===== config.mk =====
export PLATFORM = ihp-sg13g2
export DESIGN_NAME = tlb_op_sequencer
export DESIGN_NICKNAME = d
export VERILOG_FILES = /design/src/rtl/tlb_pkg.sv /design/src/rtl/tlb_hitvec_encode.sv /design/src/rtl/tlb_op_sequencer.sv
export SDC_FILE = /design/constraint.sdc
export NUM_CORES = 1
export LEC_CHECK = 0
export ABC_AREA = 0
export BUFFER_PORTS_ARGS = -buffer_cell sg13g2_buf_2
export CORE_ASPECT_RATIO = 0.8
export CORE_MARGIN = 20
export CORE_UTILIZATION = 47
export DETAILED_ROUTE_END_ITERATION = 16
export GPL_TIMING_DRIVEN = 0
export PLACE_DENSITY = 0.82
export SYNTH_ARGS = -nofsm -noshare
export SYNTH_HDL_FRONTEND = slang
export SYNTH_HIERARCHICAL = 1
export SYNTH_SLANG_ARGS = --single-unit
export TNS_END_PERCENT = 20

===== constraint.sdc =====
create_clock -name clk -period 1.12 [get_ports clk]
set_input_delay 0.224 -clock clk [delete_from_list [all_inputs] [get_ports clk]]
set_output_delay 0.224 -clock clk [all_outputs]
set_load 0.1 [all_outputs]

===== src/rtl/tlb_pkg.sv =====
// -----------------------------------------------------------------------------
// tlb_pkg
// Shared types and constants for the TLB instruction sequencer.
//   TLB_ENTRIES / IDX_W / CONF_W : array geometry and packed-entry width
//   tlb_op_e                     : TLBP / TLBR / TLBWI / TLBWR op codes
//   seq_state_e                  : sequencer FSM states
//   VPN2_* / G_BIT / ASID_*      : field positions inside a packed entry
// -----------------------------------------------------------------------------
package tlb_pkg;

   localparam int TLB_ENTRIES = 8;
   localparam int IDX_W       = 3;
   localparam int CONF_W      = 86;

   // Packed entry: {VPN2[18:0], G, ASID[7:0], EntryLo0[28:0], EntryLo1[28:0]}
   localparam int VPN2_HI = 85;
   localparam int VPN2_LO = 67;
   localparam int G_BIT   = 66;
   localparam int ASID_HI = 65;
   localparam int ASID_LO = 58;
   localparam int VPN2_W  = VPN2_HI - VPN2_LO + 1;
   localparam int ASID_W  = ASID_HI - ASID_LO + 1;

   typedef enum logic [1:0] {
      OP_TLBP  = 2'b00,
      OP_TLBR  = 2'b01,
      OP_TLBWI = 2'b10,
      OP_TLBWR = 2'b11
   } tlb_op_e;

   typedef enum logic [2:0] {
      S_IDLE   = 3'd0,
      S_DRAIN  = 3'd1,
      S_ISSUE  = 3'd2,
      S_WAIT   = 3'd3,
      S_COMMIT = 3'd4
   } seq_state_e;

endpackage


===== src/rtl/tlb_hitvec_encode.sv =====
// -----------------------------------------------------------------------------
// tlb_hitvec_encode
// Turns the per-entry probe match vector into a hit flag, the index of the
// lowest matching entry and a multi-hit flag. Only compiled when
// TLB_PROBE_MULTIHIT_EN is defined; the default build has no use for it.
// Ports:
//   vec   in  TLB_ENTRIES  one bit per entry that matched the probe
//   hit   out 1            at least one entry matched
//   index out IDX_W        lowest matching entry (0 when none)
//   multi out 1            two or more entries matched
// -----------------------------------------------------------------------------
`ifdef TLB_PROBE_MULTIHIT_EN
module tlb_hitvec_encode
   import tlb_pkg::*;
(
   input  logic [TLB_ENTRIES-1:0] vec,
   output logic                   hit,
   output logic [IDX_W-1:0]       index,
   output logic                   multi
);

   always_comb begin
      hit   = |vec;
      index = '0;
      // Scan downwards so the lowest set bit is the last one written.
      for (int i = TLB_ENTRIES - 1; i >= 0; i--) begin
         if (vec[i]) index = IDX_W'(i);
      end
      // Clearing the lowest set bit leaves something only on a multi-hit.
      multi = (vec & (vec - TLB_ENTRIES'(1))) != '0;
   end

endmodule
`endif


===== src/rtl/tlb_op_sequencer.sv =====
// -----------------------------------------------------------------------------
// tlb_op_sequencer
// Runs one MIPS TLB instruction (TLBP/TLBR/TLBWI/TLBWR) at a time between the
// pipeline, the 8-entry TLB array and CP0. The array is locked away from
// translation lookups from acceptance until the op retires.
//   IDLE -> DRAIN (wait for in-flight lookup) -> ISSUE (array access)
//        -> WAIT (capture result) -> COMMIT (CP0 strobe, op_done) -> IDLE
// Optional feature macro: TLB_PROBE_MULTIHIT_EN
//   replaces tlb_probe_hit/tlb_probe_index with tlb_probe_hit_vec and adds the
//   mcheck pulse for multiple matching entries.
// Ports:
//   clk, rst                       clock, async active-low reset
//   op_valid/op_code/op_ready      pipeline handshake, op_done retire pulse
//   flush                          aborts an op still in DRAIN
//   cp0_index/cp0_random           target index sources
//   cp0_tlb_conf_out               entry image from CP0 (write data / probe key)
//   cp0_tlbp/cp0_tlbr              CP0 commit strobes
//   miss_probe/matched_index_probe probe result, held after commit
//   cp0_tlb_conf_in                read result, held after commit
//   lookup_busy/tlb_lock           translation interlock
//   tlb_we/tlb_re/tlb_addr/tlb_wdata/tlb_rdata  array access
//   tlb_probe_req/_vpn2/_asid/_hit/_index       array probe
// -----------------------------------------------------------------------------
module tlb_op_sequencer
   import tlb_pkg::*;
(
   input  logic                   clk,
   input  logic                   rst,
   input  logic                   op_valid,
   input  logic [1:0]             op_code,
   output logic                   op_ready,
   output logic                   op_done,
   input  logic                   flush,
   input  logic [IDX_W-1:0]       cp0_index,
   input  logic [IDX_W-1:0]       cp0_random,
   input  logic [CONF_W-1:0]      cp0_tlb_conf_out,
   output logic                   cp0_tlbp,
   output logic                   cp0_tlbr,
   output logic                   miss_probe,
   output logic [IDX_W-1:0]       matched_index_probe,
   output logic [CONF_W-1:0]      cp0_tlb_conf_in,
   input  logic                   lookup_busy,
   output logic                   tlb_lock,
   output logic                   tlb_we,
   output logic                   tlb_re,
   output logic [IDX_W-1:0]       tlb_addr,
   output logic [CONF_W-1:0]      tlb_wdata,
   input  logic [CONF_W-1:0]      tlb_rdata,
`ifdef TLB_PROBE_MULTIHIT_EN
   input  logic [TLB_ENTRIES-1:0] tlb_probe_hit_vec,
   output logic                   mcheck,
`else
   input  logic                   tlb_probe_hit,
   input  logic [IDX_W-1:0]       tlb_probe_index,
`endif
   output logic                   tlb_probe_req,
   output logic [VPN2_W-1:0]      tlb_probe_vpn2,
   output logic [ASID_W-1:0]      tlb_probe_asid
);

   seq_state_e          state, state_nxt;
   tlb_op_e             op_q;
   logic [IDX_W-1:0]    idx_q;
   logic [CONF_W-1:0]   conf_q;
   logic                run_q;
   logic                accept;
   logic                probe_hit;
   logic [IDX_W-1:0]    probe_idx;

   // ---------------------------------------------------------------- probe result
`ifdef TLB_PROBE_MULTIHIT_EN
   logic probe_multi;
   logic mcheck_q;

   tlb_hitvec_encode u_hitvec_encode (
      .vec   (tlb_probe_hit_vec),
      .hit   (probe_hit),
      .index (probe_idx),
      .multi (probe_multi)
   );
`else
   assign probe_hit = tlb_probe_hit;
   assign probe_idx = tlb_probe_index;
`endif

   // ---------------------------------------------------------------- handshake
   // run_q keeps op_ready low while rst is asserted and until the first edge
   // after release, so nothing is accepted straight out of reset.
   always_ff @(posedge clk or negedge rst) begin
      // NOTE: sequential state always uses non-blocking assignment so every
      // register samples the pre-edge values of its inputs.
      if (!rst) run_q <= 1'b0;
      else      run_q <= 1'b1;
   end

   assign op_ready = run_q && (state == S_IDLE) && !flush;
   assign accept   = op_valid && op_ready;

   // ---------------------------------------------------------------- operand latch
   // NOTE: these are plain flops, not a memory, so they are reset along with
   // the state; the array itself lives outside this block.
   always_ff @(posedge clk or negedge rst) begin
      if (!rst) begin
         op_q   <= OP_TLBP;
         idx_q  <= '0;
         conf_q <= '0;
      end else if (accept) begin
         op_q   <= tlb_op_e'(op_code);
         idx_q  <= (tlb_op_e'(op_code) == OP_TLBWR) ? cp0_random : cp0_index;
         conf_q <= cp0_tlb_conf_out;
      end
   end

   assign tlb_addr       = idx_q;
   assign tlb_wdata      = conf_q;
   assign tlb_probe_vpn2 = conf_q[VPN2_HI:VPN2_LO];
   assign tlb_probe_asid = conf_q[ASID_HI:ASID_LO];

   // ---------------------------------------------------------------- FSM
   always_ff @(posedge clk or negedge rst) begin
      if (!rst) state <= S_IDLE;
      else      state <= state_nxt;
   end

   always_comb begin
      // NOTE: every output of this block gets a default first; a path that
      // skipped an assignment would otherwise infer a latch.
      state_nxt     = state;
      tlb_lock      = 1'b0;
      tlb_we        = 1'b0;
      tlb_re        = 1'b0;
      tlb_probe_req = 1'b0;
      op_done       = 1'b0;
      cp0_tlbp      = 1'b0;
      cp0_tlbr      = 1'b0;
      unique case (state)
         S_IDLE: begin
            if (accept) state_nxt = S_DRAIN;
         end
         S_DRAIN: begin
            tlb_lock = 1'b1;
            // Flush wins over a drained array: nothing has touched it yet.
            if (flush)             state_nxt = S_IDLE;
            else if (!lookup_busy) state_nxt = S_ISSUE;
         end
         S_ISSUE: begin
            tlb_lock      = 1'b1;
            tlb_we        = (op_q == OP_TLBWI) || (op_q == OP_TLBWR);
            tlb_re        = (op_q == OP_TLBR);
            tlb_probe_req = (op_q == OP_TLBP);
            state_nxt     = S_WAIT;
         end
         S_WAIT: begin
            tlb_lock  = 1'b1;
            state_nxt = S_COMMIT;
         end
         S_COMMIT: begin
            tlb_lock  = 1'b1;
            op_done   = 1'b1;
            cp0_tlbp  = (op_q == OP_TLBP);
            cp0_tlbr  = (op_q == OP_TLBR);
            state_nxt = S_IDLE;
         end
         default: state_nxt = S_IDLE;
      endcase
   end

   // ---------------------------------------------------------------- results
   // Array results are valid in WAIT; registering them there presents them
   // in COMMIT alongside the strobes, and they hold until the next op of the
   // same kind overwrites them.
   always_ff @(posedge clk or negedge rst) begin
      if (!rst) begin
         miss_probe          <= 1'b0;
         matched_index_probe <= '0;
         cp0_tlb_conf_in     <= '0;
      end else if (state == S_WAIT) begin
         if (op_q == OP_TLBP) begin
            miss_probe          <= !probe_hit;
            matched_index_probe <= probe_hit ? probe_idx : '0;
         end
         if (op_q == OP_TLBR) cp0_tlb_conf_in <= tlb_rdata;
      end
   end

`ifdef TLB_PROBE_MULTIHIT_EN
   // Cleared for non-probe ops so a stale multi-hit never leaks into COMMIT.
   always_ff @(posedge clk or negedge rst) begin
      if (!rst)                 mcheck_q <= 1'b0;
      else if (state == S_WAIT) mcheck_q <= (op_q == OP_TLBP) && probe_multi;
   end

   assign mcheck = mcheck_q && (state == S_COMMIT);
`endif

endmodule


===== ihp-sg13g2_excerpts/config.mk =====
# From ihp-sg13g2/config.mk (excerpt)
# A value set with ?= is a default, which the design's own settings replace.
export DONT_USE_CELLS += \
sg13g2_lgcp_1 \
sg13g2_sighold \
sg13g2_slgcp_1 \
sg13g2_dfrbp_2
export MIN_ROUTING_LAYER    ?= Metal2
export MAX_ROUTING_LAYER    ?= Metal5

===== ihp-sg13g2_excerpts/tech.lef =====
# From ihp-sg13g2/lef/sg13g2_tech.lef (excerpt)
LAYER Metal1
  TYPE ROUTING ;
  DIRECTION HORIZONTAL ;
  PITCH 0.42 ;
  WIDTH 0.16 ;
END Metal1
LAYER Metal2
  TYPE ROUTING ;
  DIRECTION VERTICAL ;
  PITCH 0.48 ;
  WIDTH 0.20 ;
END Metal2
LAYER Metal3
  TYPE ROUTING ;
  DIRECTION HORIZONTAL ;
  PITCH 0.42 ;
  WIDTH 0.20 ;
END Metal3
LAYER Metal4
  TYPE ROUTING ;
  DIRECTION VERTICAL ;
  PITCH 0.48 ;
  WIDTH 0.20 ;
END Metal4
LAYER Metal5
  TYPE ROUTING ;
  DIRECTION HORIZONTAL ;
  PITCH 0.42 ;
  WIDTH 0.20 ;
END Metal5
# From ihp-sg13g2/lef/sg13g2_stdcell.lef (excerpt)
SITE CoreSite
  CLASS CORE ;
  SIZE 0.48 BY 3.78 ;
END CoreSite

===== ihp-sg13g2_excerpts/setRC.tcl =====
# From ihp-sg13g2/setRC.tcl (excerpt)
# kohm/um and pF/um, for estimates until the routed wires are extracted.
set_layer_rc -layer Metal2 -resistance 2.53519E-03 -capacitance 1.69121E-04
set_layer_rc -layer Metal3 -resistance 1.54329E-03 -capacitance 1.82832E-04
set_layer_rc -layer Metal4 -resistance 6.31424E-04 -capacitance 1.66454E-04
set_layer_rc -layer Metal5 -resistance 6.84051E-04 -capacitance 8.57431E-05
set_wire_rc -signal -resistance 2.07259E-03 -capacitance 1.73072E-04
set_wire_rc -clock -resistance 2.48603E-03 -capacitance 1.44812E-04

===== ihp-sg13g2_excerpts/cells.lib =====
/* Excerpt of the cell library that the flow read, with its values unchanged. It holds, for a
   selection of cell families, the type with the most total area after synthesis (run 1). Some cells
   of the worst setup path after synthesis (run 1) are included. Some of that path's arcs have their
   delay table, in full. Other cells, attributes and tables are omitted. */
/* ihp-sg13g2/lib/sg13g2_stdcell_typ_1p20V_25C.lib */
library (sg13g2_stdcell_typ_1p20V_25C) {
  delay_model : table_lookup;
  capacitive_load_unit (1,pf);
  leakage_power_unit : "1pW";
  time_unit : "1ns";
  voltage_unit : "1V";
  nom_temperature : 25;
  nom_voltage : 1.2;
  operating_conditions (sg13g2_stdcell_typ_1p20V_25C) {
    process : 1;
    temperature : 25;
    voltage : 1.2;
  }
  lu_table_template (TIMING_DELAY_7x7ds1) {
    variable_1 : input_net_transition;
    variable_2 : total_output_net_capacitance;
  }
  cell (sg13g2_and3_1) {
    area : 12.7008;
    cell_leakage_power : 146.662;
    pin (X) {
      direction : "output";
      function : "(A*B*C)";
    }
    pin (A) {
      direction : "input";
      capacitance : 0.00253572;
      rise_capacitance : 0.0025286;
      fall_capacitance : 0.00254283;
    }
    pin (B) {
      direction : "input";
      capacitance : 0.00251441;
      rise_capacitance : 0.00255653;
      fall_capacitance : 0.00247229;
    }
    pin (C) {
      direction : "input";
      capacitance : 0.00252248;
      rise_capacitance : 0.00257661;
      fall_capacitance : 0.00246835;
    }
  }
  cell (sg13g2_buf_16) {
    area : 45.36;
    cell_leakage_power : 1385.39;
    pin (X) {
      direction : "output";
      function : "A";
    }
    pin (A) {
      direction : "input";
      capacitance : 0.0170499;
      rise_capacitance : 0.0173358;
      fall_capacitance : 0.016764;
    }
  }
  cell (sg13g2_dfrbpq_1) {
    area : 48.9888;
    cell_leakage_power : 510.516;
    pin (Q) {
      direction : "output";
      function : "IQ";
      timing () {
        related_pin : "CLK";
        timing_sense : non_unate;
        timing_type : rising_edge;
        cell_fall (TIMING_DELAY_7x7ds1) {
          index_1 ("0.0186, 0.0966, 0.174, 0.3294, 0.6408, 1.263, 2.5074");
          index_2 ("0.001, 0.0234, 0.039, 0.0648, 0.108, 0.18, 0.3");
          values ( \
            "0.154285, 0.209118, 0.243731, 0.300859, 0.396453, 0.555453, 0.820278", \
            "0.191894, 0.246853, 0.281603, 0.338701, 0.434144, 0.593605, 0.857955", \
            "0.217177, 0.272107, 0.306819, 0.363899, 0.459339, 0.618299, 0.883161", \
            "0.253708, 0.308658, 0.343414, 0.400468, 0.495945, 0.654813, 0.919667", \
            "0.304544, 0.359502, 0.394272, 0.451322, 0.546755, 0.705678, 0.97054", \
            "0.373717, 0.428682, 0.463415, 0.520528, 0.615938, 0.774976, 1.03977", \
            "0.460282, 0.51517, 0.549932, 0.607023, 0.702482, 0.861511, 1.12629" \
          );
        }
      }
    }
    pin (CLK) {
      direction : "input";
      capacitance : 0.00276968;
      rise_capacitance : 0.00296935;
      fall_capacitance : 0.00253673;
    }
    pin (D) {
      direction : "input";
      capacitance : 0.00141962;
      rise_capacitance : 0.00140953;
      fall_capacitance : 0.00142972;
    }
    pin (RESET_B) {
      direction : "input";
      capacitance : 0.00508666;
      rise_capacitance : 0.00509659;
      fall_capacitance : 0.00507838;
    }
    ff (IQ,IQN) {
      clear : "RESET_B'";
      clocked_on : "CLK";
      next_state : "D";
    }
  }
  cell (sg13g2_mux2_1) {
    area : 18.144;
    cell_leakage_power : 246.339;
    pin (X) {
      direction : "output";
      function : "(!S*A0)+(S*A1)";
    }
    pin (A0) {
      direction : "input";
      capacitance : 0.00278055;
      rise_capacitance : 0.00282301;
      fall_capacitance : 0.00273808;
    }
    pin (A1) {
      direction : "input";
      capacitance : 0.00288461;
      rise_capacitance : 0.0029269;
      fall_capacitance : 0.00284232;
    }
    pin (S) {
      direction : "input";
      capacitance : 0.00505031;
      rise_capacitance : 0.00509659;
      fall_capacitance : 0.00500403;
    }
  }
  cell (sg13g2_nor4_1) {
    area : 10.8864;
    pin (Y) {
      direction : "output";
      function : "!(A+B+C+D)";
      timing () {
        related_pin : "D";
        timing_sense : negative_unate;
        timing_type : combinational;
        cell_rise (TIMING_DELAY_7x7ds1) {
          index_1 ("0.0186, 0.0966, 0.174, 0.3294, 0.6408, 1.263, 2.5074");
          index_2 ("0.001, 0.0234, 0.039, 0.0648, 0.108, 0.18, 0.3");
          values ( \
            "0.0712824, 0.340684, 0.524092, 0.827121, 1.33399, 2.17858, 3.58569", \
            "0.0957404, 0.36616, 0.550425, 0.854404, 1.36177, 2.2068, 3.61504", \
            "0.114737, 0.393262, 0.577371, 0.881373, 1.38924, 2.23396, 3.64324", \
            "0.142229, 0.450934, 0.636209, 0.939482, 1.44672, 2.29249, 3.70033", \
            "0.181979, 0.553765, 0.752806, 1.06226, 1.56895, 2.41377, 3.82111", \
            "0.239627, 0.705366, 0.941185, 1.28362, 1.81035, 2.65385, 4.05714", \
            "0.326447, 0.919395, 1.21411, 1.62979, 2.23262, 3.13332, 4.55137" \
          );
        }
      }
    }
    pin (A) {
      direction : "input";
      capacitance : 0.00298675;
      rise_capacitance : 0.0029524;
      fall_capacitance : 0.00302109;
    }
    pin (B) {
      direction : "input";
      capacitance : 0.003003;
      rise_capacitance : 0.00299387;
      fall_capacitance : 0.00301212;
    }
    pin (C) {
      direction : "input";
      capacitance : 0.00297233;
      rise_capacitance : 0.00298617;
      fall_capacitance : 0.00295848;
    }
    pin (D) {
      direction : "input";
      capacitance : 0.00283259;
      rise_capacitance : 0.00292446;
      fall_capacitance : 0.00274073;
    }
  }
}

Word-level counts from Yosys, hierarchy flattened
Index checks and enable logic that the tools add are counted.

operators by class
  add/subtract/negate cells = 0
  $lt $le $gt $ge = 0
  eq/ne operators = 10
  reductions and logical operators = 12
  muxes and demuxes = 13
  shifts and indexed selects = 0
  div/mod/pow operators = 0
  multiply operators = 0
  bitwise logic cells = 0

operator list
  cell                  count
  $mux W3               5
  $pmux W3 S4           1
  $mux W1               7
  $eq A2 B2 Y1 const B  3
  $eq A3 B2 Y1 const B  2
  $reduce_and A2 Y1     3
  $reduce_or A4 Y1      1
  $eq A3 B1 Y1 const B  1
  $eq A3 B3 Y1 const B  1
  $logic_and A1 B1 Y1   3
  $logic_not A3 Y1      1
  $ne A3 B3 Y1 const B  1
  $eq A2 B1 Y1 const B  1
  $logic_not A1 Y1      2
  $logic_not A2 Y1      1
  $ne A2 B2 Y1 const B  1
  $logic_or A1 B1 Y1    1

storage, ports and cells
  RAM bits = 0
  bits of input ports = 189
  memories kept = 0
  register bits after elaboration = 185
  word-level logic and storage cells = 43
  ROM bits = 0
  output and inout bits = 214
  latch bits = 0

Longest topological paths before layout
Gate-level depths: netlist (run 1).

  depth in word-level cells = 6
  depth in mapped cells = 6
  depth with buffers taken out = 3

Least setup slack after synthesis (run 1)
Ideal clock, no wire load.

  kind = reg2out
  from = reg state[0]
  to = out tlb_probe_req
  slack = -663 ps
  path buffers = 0
  required time = 896 ps
  data arrival time = 1,559 ps
  cell stages (with the launch flop) = 3
  cells stage by stage = dfrbpq_1 > nand2b_1 > nor4_1

on the way
  longest elaborated chain between the ends = 2

ends and longest elaborated chain
  item                    line                     source
  from (decl)             tlb_op_sequencer.sv:61   seq_state_e state, state_nxt;
  from (signal assigned)  tlb_op_sequencer.sv:122  else state <= state_nxt;
  $eq A3 B2 Y1            tlb_op_sequencer.sv:136  unique case (state)
  $mux W1                 tlb_op_sequencer.sv:136
  to (decl)               tlb_op_sequencer.sv:56   output logic tlb_probe_req,

No other way between the ends.

Worst setup path after layout (run 1)
  from = reg state[2]
  to = out cp0_tlbp

on the way
  longest elaborated chain between the ends = 2

ends and longest elaborated chain
  item          line                     source
  $eq A3 B3 Y1  tlb_op_sequencer.sv:136
  $mux W1       tlb_op_sequencer.sv:136
  to (decl)     tlb_op_sequencer.sv:37   output logic cp0_tlbp,

No other way between the ends.

Use of the excerpt's cells after synthesis (run 1)
cells by type
  library cell                   count  total area (um^2)
  dfrbpq_1                       185    9,062.9
  mux2_1                         175    3,175.2
  buf_16                         7      317.5
  and3_1                         3      38.1
  nor4_1                         2      21.8
  types not in the excerpt (21)  79     938.0
  total                          451    13,553.6

Worst setup path after synthesis (run 1), arc by arc
Ideal clock, no wire load.

start of the path
  kind = reg2out
  clock arrival at the launching flip-flop = 0.0000 ns

arc by arc
  library cell  timing arc  edges         input transition (ns)  load (pF)  arc delay (ns)
  dfrbpq_1      CLK -> Q    rise -> fall  0.0000                 0.0186     0.1885
  nand2b_1      A_N -> Y    fall -> fall  0.0651                 0.0083     0.1133
  nor4_1        D -> Y      fall -> rise  0.0677                 0.1000     1.2575

at the end point
  data arrival time = 1.5593 ns
  required time = 0.8960 ns
  slack = -0.6633 ns

==> metrics.cfg, run 1 <==
[setup_path]
crit_top_cell=buf_8
slowest_stage=dfrbpq_2
critPathLaunchType=register
path_class=register to output pin
r2r_cells=10
crit_chain=buf_8 -> buf_16 -> and2_2 -> and3_1 -> buf_8
required_ps=900
crit_path_max_fanout=5
crit_arrival_ps=1100
endpoint_kind=output pin
cp_slowest_stage_delay_ps=190
critPathTopFamily=buffers and inverters
path_buf_inv=3
cp.depth=5

[job]
cap_viol_max_count=0

[run_status]
status=finished, violations left
violations=fanout limit, setup timing

[synth]
yosysWarnings=3
syn_inst=451
ys_types=26
syn-cell-area_sq_um=13600
avgSynthCellArea_sq_um=30.1
synth-seq-cells=185
synth_nets=640
ys_seq_area_share_pct=66.9
ys.flop_type=dfrbpq_1

[floorplanning]
die-area_sq_um=44100
initial_core_util_pct=48.5
row_count=39
die_x_microns=230
io_pins=403
die_y_microns=192
num_tap_cells=0
core_area_sq_um=28000

[global_routing]
metal3_usage_pct=16.1
grt_max_degree=17
gr-total-overflow=0
antenna_found_initial=0
globalRoutemetal4Util_pct=0.0598
grt_pass1_vias=6002
grtUsagemetal2_pct=26.0
grtUsageTotal_pct=10.3
busiest_layer=Metal2
grt_pass1_wl_mm=49.5

[power_and_ir_drop]
switching_power_mw=18.5
p_total_mw=40.9
p_seq_share_pct=35.7
pwr-share-clk_pct=15.4
power.leakage_nw=702
power.internal_mw=22.5
pwr_density_cell_nw_per_um2=2000
ir_drop_mv=23.2
p_comb_share_pct=48.9
switching_share_pct=45.1

[placement]
gp_congestion=0.618
port_buffers=402
dp_hpwl_mm=28.1
post-place-ws_ps=-647

[finish]
diodes=0
drive_above_1_share_pct=52.9
final_cell_mix=buf_2 (374), dfrbpq_1 (181), mux2_1 (175), buf_1 (80), buf_8 (57)
final_nets=1173
areaGrowthSynthToFinish_pct=50.8
final_common_cell=buf_2

[clocking]
cts_buffer_depth=3
cts-root-buf=buf_8
htreeDepth=5
clock_latency_ps=370
cts_buffers=49
clkSinkCount=185
clk_pin_slew_ps=30
cts_tree=built

[timing]
finalWorstSetupSlack_ps=-204
setup_viol=75
finalClockSkew_ps=4.33
fmax_ghz=0.755
slew_viol_final=0
finalCritPeriodShare_pct=118
period_needed_ps=1320
hold_ws_ps=46.0
worstMarginPinSlew_ps=251
slew_headroom_pct=90.0
rsz0062_at_grt=yes
hold_viol_final=0
drv_fanout=1

[min_path]
hold_path.class=input port to register
whs_path_depth=2

[routing]
ant_nets=0
wl_mm=36.0
route.detailed.drc=0
drt_iter0_drc=234
dr.pass1.iters=4
wire_per_inst_microns=36.4
vias_per_cell=5.46
vias=5402

area by class of cell:
| class | count | area, sq um |
|---|---|---|
| sequential | 185 | 9070 |
| fill | 1072 | 7510 |
| timing repair buffer | 483 | 5260 |
| multi-input combinational | 213 | 3690 |
| clock buffer | 49 | 1500 |
| buffer | 48 | 851 |
| clock inverter | 7 | 38.1 |
| inverter | 3 | 18.1 |
| tie | 1 | 7.26 |
state kept, by name, summed over array words and instances, names as in the netlist:
register and flops:
cp0_tlb_conf_in 86, matched_index_probe 3, miss_probe 1, op_q 2
run_q 1, state 3, tlb_addr 3, tlb_wdata 86
stage by stage:
step,util (%),cell area [sq um],setup TNS (ps),std cells
finish,73.1,20400,-4800,989
global route,73.1,20400,-11100,989
CTS,71.2,19900,-2770,978
detailed placement,63.0,17600,-53390,905
global placement,61.6,17200,-282030,853
floorplan,-,13600,-867,451
final timing paths:
path | startpoint | endpoint | slack [ps]
min | cp0_tlb_conf_out[19] | tlb_wdata[19]$_DFFE_PN0P_ | 50
min reg2reg | tlb_wdata[25]$_DFFE_PN0P_ | tlb_wdata[25]$_DFFE_PN0P_ | 310
max in group asynchronous | rst | cp0_tlb_conf_in[43]$_DFFE_PN0P_ | 150
max reg2reg | state[1]$_DFFE_PN0P_ | matched_index_probe[0]$_DFFE_PN0P_ | -120
min in group asynchronous | rst | tlb_wdata[68]$_DFFE_PN0P_ | 390
max | state[2]$_DFFE_PN0P_ | cp0_tlbp | -200
metal layers:
metal,part of all wire [%],routed length (microns),vias up
Metal5,0,0,-
Metal4,0.44,158,0
Metal3,42,15200,33
Metal2,57,20700,2567
Metal1,-,-,2802
cells by family after synthesis:
| logic type | Yosys count | share of synthesized area, % |
|---|---|---|
| xor+xnor | 1 | 0.107 |
| mux | 184 | 24.8 |
| simple gates | 25 | 1.94 |
| compound gates | 3 | 0.201 |
| other cells | 1 | 0.0535 |
| flops | 185 | 66.9 |
| buf+inv | 52 | 6.08 |
power by group through the flow:
stage / logic, mW / clock network, mW / registers [mW]
2_1_floorplan: 4.47 / 0 / 25.3
3_3_place_gp: 19.1 / 0 / 14.6
3_5_place_dp: 19.3 / 0 / 14.6
4_1_cts: 19.6 / 6.32 / 14.6
5_1_grt: 20.5 / 6.61 / 14.9
6_report: 20.0 / 6.29 / 14.6
repair_timing:
item / in CTS / in global routing
setup endpoints to repair: 158 / 186
setup buffers: 18 / 11
resized for setup: 80 / 50
hold buffers: 0 / 0
pin swaps: 7 / 6
synth_stat cells (2+ instances only):
master	instances	share of area, %
inv_1	3	0.12
mux2_1	175	23
mux2_2	9	1.3
nor2_1	4	0.21
buf_4	5	0.54
dfrbpq_1	185	67
and3_1	3	0.28
buf_16	7	2.3
and2_1	4	0.27
buf_8	9	1.6
buf_1	27	1.4
nor4_1	2	0.16
nor2b_1	3	0.20
a21oi_1	3	0.20
Note: power is estimated with default switching activity, not from simulation.
==> run 2: changes to the inputs <==
- CAP_MARGIN: not set -> 20
- CELL_PAD_IN_SITES_DETAIL_PLACEMENT: not set -> 1
- CELL_PAD_IN_SITES_GLOBAL_PLACEMENT: not set -> 2
- CORE_UTILIZATION: 47 -> 35
- PLACE_DENSITY: 0.82 -> not set
- PLACE_DENSITY_LB_ADDON: not set -> 0.1
- clock period: 1.12 -> 1.6 ns (I/O delays scaled with it)
==> metrics.cfg, run 2 (synthesized netlist as in run 1, its figures left out) <==
[finish]
final_nets=1145
drive_above_1_share_pct=51.1
final_cell_mix=buf_2 (403), dfrbpq_1 (185), mux2_1 (175), buf_1 (75), buf_8 (44)
finalInstanceArea_sq_um=19200
diodes=0
seq_area_sq_um=9060
multi_input_area_sq_um=3670
final_common_cell=buf_2
fin_cells=961
areaGrowthSynthToFinish_pct=41.5
nFillCells=2292

[global_routing]
grt_pass1_vias=6032
grt_pass1_wl_mm=52.9
grt_max_degree=17
antenna_found_initial=0
grtUsageTotal_pct=8.61
gr-total-overflow=0

[placement]
post-place-ws_ps=-249
gp_congestion=0.635
dp_hpwl_mm=31.5
dp.cells=905
port_buffers=402
placed_area_sq_um=17600

[routing]
route.detailed.drc=0
ant_nets=0
dr.pass1.iters=4
vias_per_cell=5.49
wl_mm=37.4
vias=5280
drt_iter0_drc=216
wire_per_inst_microns=39.0

[timing]
finalClockSkew_ps=2.49
finalWorstSetupSlack_ps=98.6
slew_headroom_pct=87.5
setup_tns_ps=0
finalCritPeriodShare_pct=93.8
hold_ws_ps=139
drv_fanout=1
slew_viol_final=0
fmax_ghz=0.666
rsz0062_at_grt=no
setup_viol=0
worstMarginPinSlew_ps=314
period_needed_ps=1500
hold_viol_final=0

[floorplanning]
row_count=45
die_x_microns=260
die-area_sq_um=56200
die_y_microns=216
io_pins=403
core_area_sq_um=37400
num_tap_cells=0
initial_core_util_pct=36.2

[clocking]
cts_buffers=49
clock_latency_ps=370
cts_resized=6
cts-root-buf=buf_8
postCtsSetupBuffers=0
cts_hold_buf=0
htreeDepth=5
clkSinkCount=185
cts_tree=built
cts_buffer_depth=3
clk_pin_slew_ps=30

[setup_path]
required_ps=1850
crit_arrival_ps=1750
crit_chain=inv_1 -> or4_1 -> buf_4 -> buf_16 -> buf_2 -> buf_8 -> buf_1 -> mux2_1
crit_path_max_fanout=8
critPathLaunchType=register
path_class=register to register
slowest_stage=dfrbpq_1
path_buf_inv=6
rrSetupSlack_ps=100
critPathTopFamily=buffers and inverters
cp_slowest_stage_delay_ps=230
endpoint_kind=register

[job]
cap_viol_max_count=0

[power_and_ir_drop]
power.leakage_nw=1230
ir_drop_mv=28.0
pwr_density_cell_nw_per_um2=1470

[min_path]
hold_path.class=input port to register

[run_status]
status=finished, violations left
violations=fanout limit

-- run 2: cell count changes in the layout (fill, tap and decap cells not counted), moves of 4 or more --
cell / change
buf_16: -19
dfrbpq_2: -4
dfrbpq_1: +4
buf_8: -13
buf_1: -5
buf_2: +29
buf_4: -20
-- run 2: area by class of cell --
class	instances	area share (%)
buffer	49	4.21
clock buffer	49	7.84
clock inverter	7	0.199
inverter	3	0.0851
multi-input combinational	213	19.1
sequential	185	47.3
tie	1	0.0378
timing repair buffer	454	21.2
-- run 2: path summary, 6_finish.rpt --
check | from | end | depth (start not counted)
worst max-delay path | op_q[0]$_DFFE_PN0P_ | cp0_tlb_conf_in[53]$_DFFE_PN0P_ | 8
worst min-delay path | cp0_tlb_conf_out[2] | tlb_wdata[2]$_DFFE_PN0P_ | 2
worst max register to register | op_q[0]$_DFFE_PN0P_ | cp0_tlb_conf_in[53]$_DFFE_PN0P_ | 8
worst min register to register | cp0_tlb_conf_in[28]$_DFFE_PN0P_ | cp0_tlb_conf_in[28]$_DFFE_PN0P_ | 1
max in group asynchronous | rst | cp0_tlb_conf_in[28]$_DFFE_PN0P_ | 5
min in group asynchronous | rst | tlb_wdata[30]$_DFFE_PN0P_ | 2
-- run 2: power by group --
part           switching [mW]  internal, mW  total, mW
Combinational            10.6          2.95       13.5
Sequential              0.826          9.36       10.2
Clock                    1.44          2.98       4.42
Total                    12.9          15.3       28.2
-- run 2: metrics by stage --
stage	power (mW)	util [%]
2_1_floorplan	20.8	-
3_3_place_gp	23.7	46.0
3_5_place_dp	23.9	47.0
4_1_cts	28.3	51.2
5_1_grt	29.0	51.3
6_report	28.2	51.3
-- run 2: per-layer routing --
| metal | GRT usage, % | up-vias | wire [microns] |
|---|---|---|---|
| Metal1 | - | 2733 | - |
| Metal2 | 21.4 | 2525 | 20800 |
| Metal3 | 13.8 | 22 | 16500 |
| Metal4 | 0 | 0 | 188 |
| Metal5 | 0 | - | 0 |
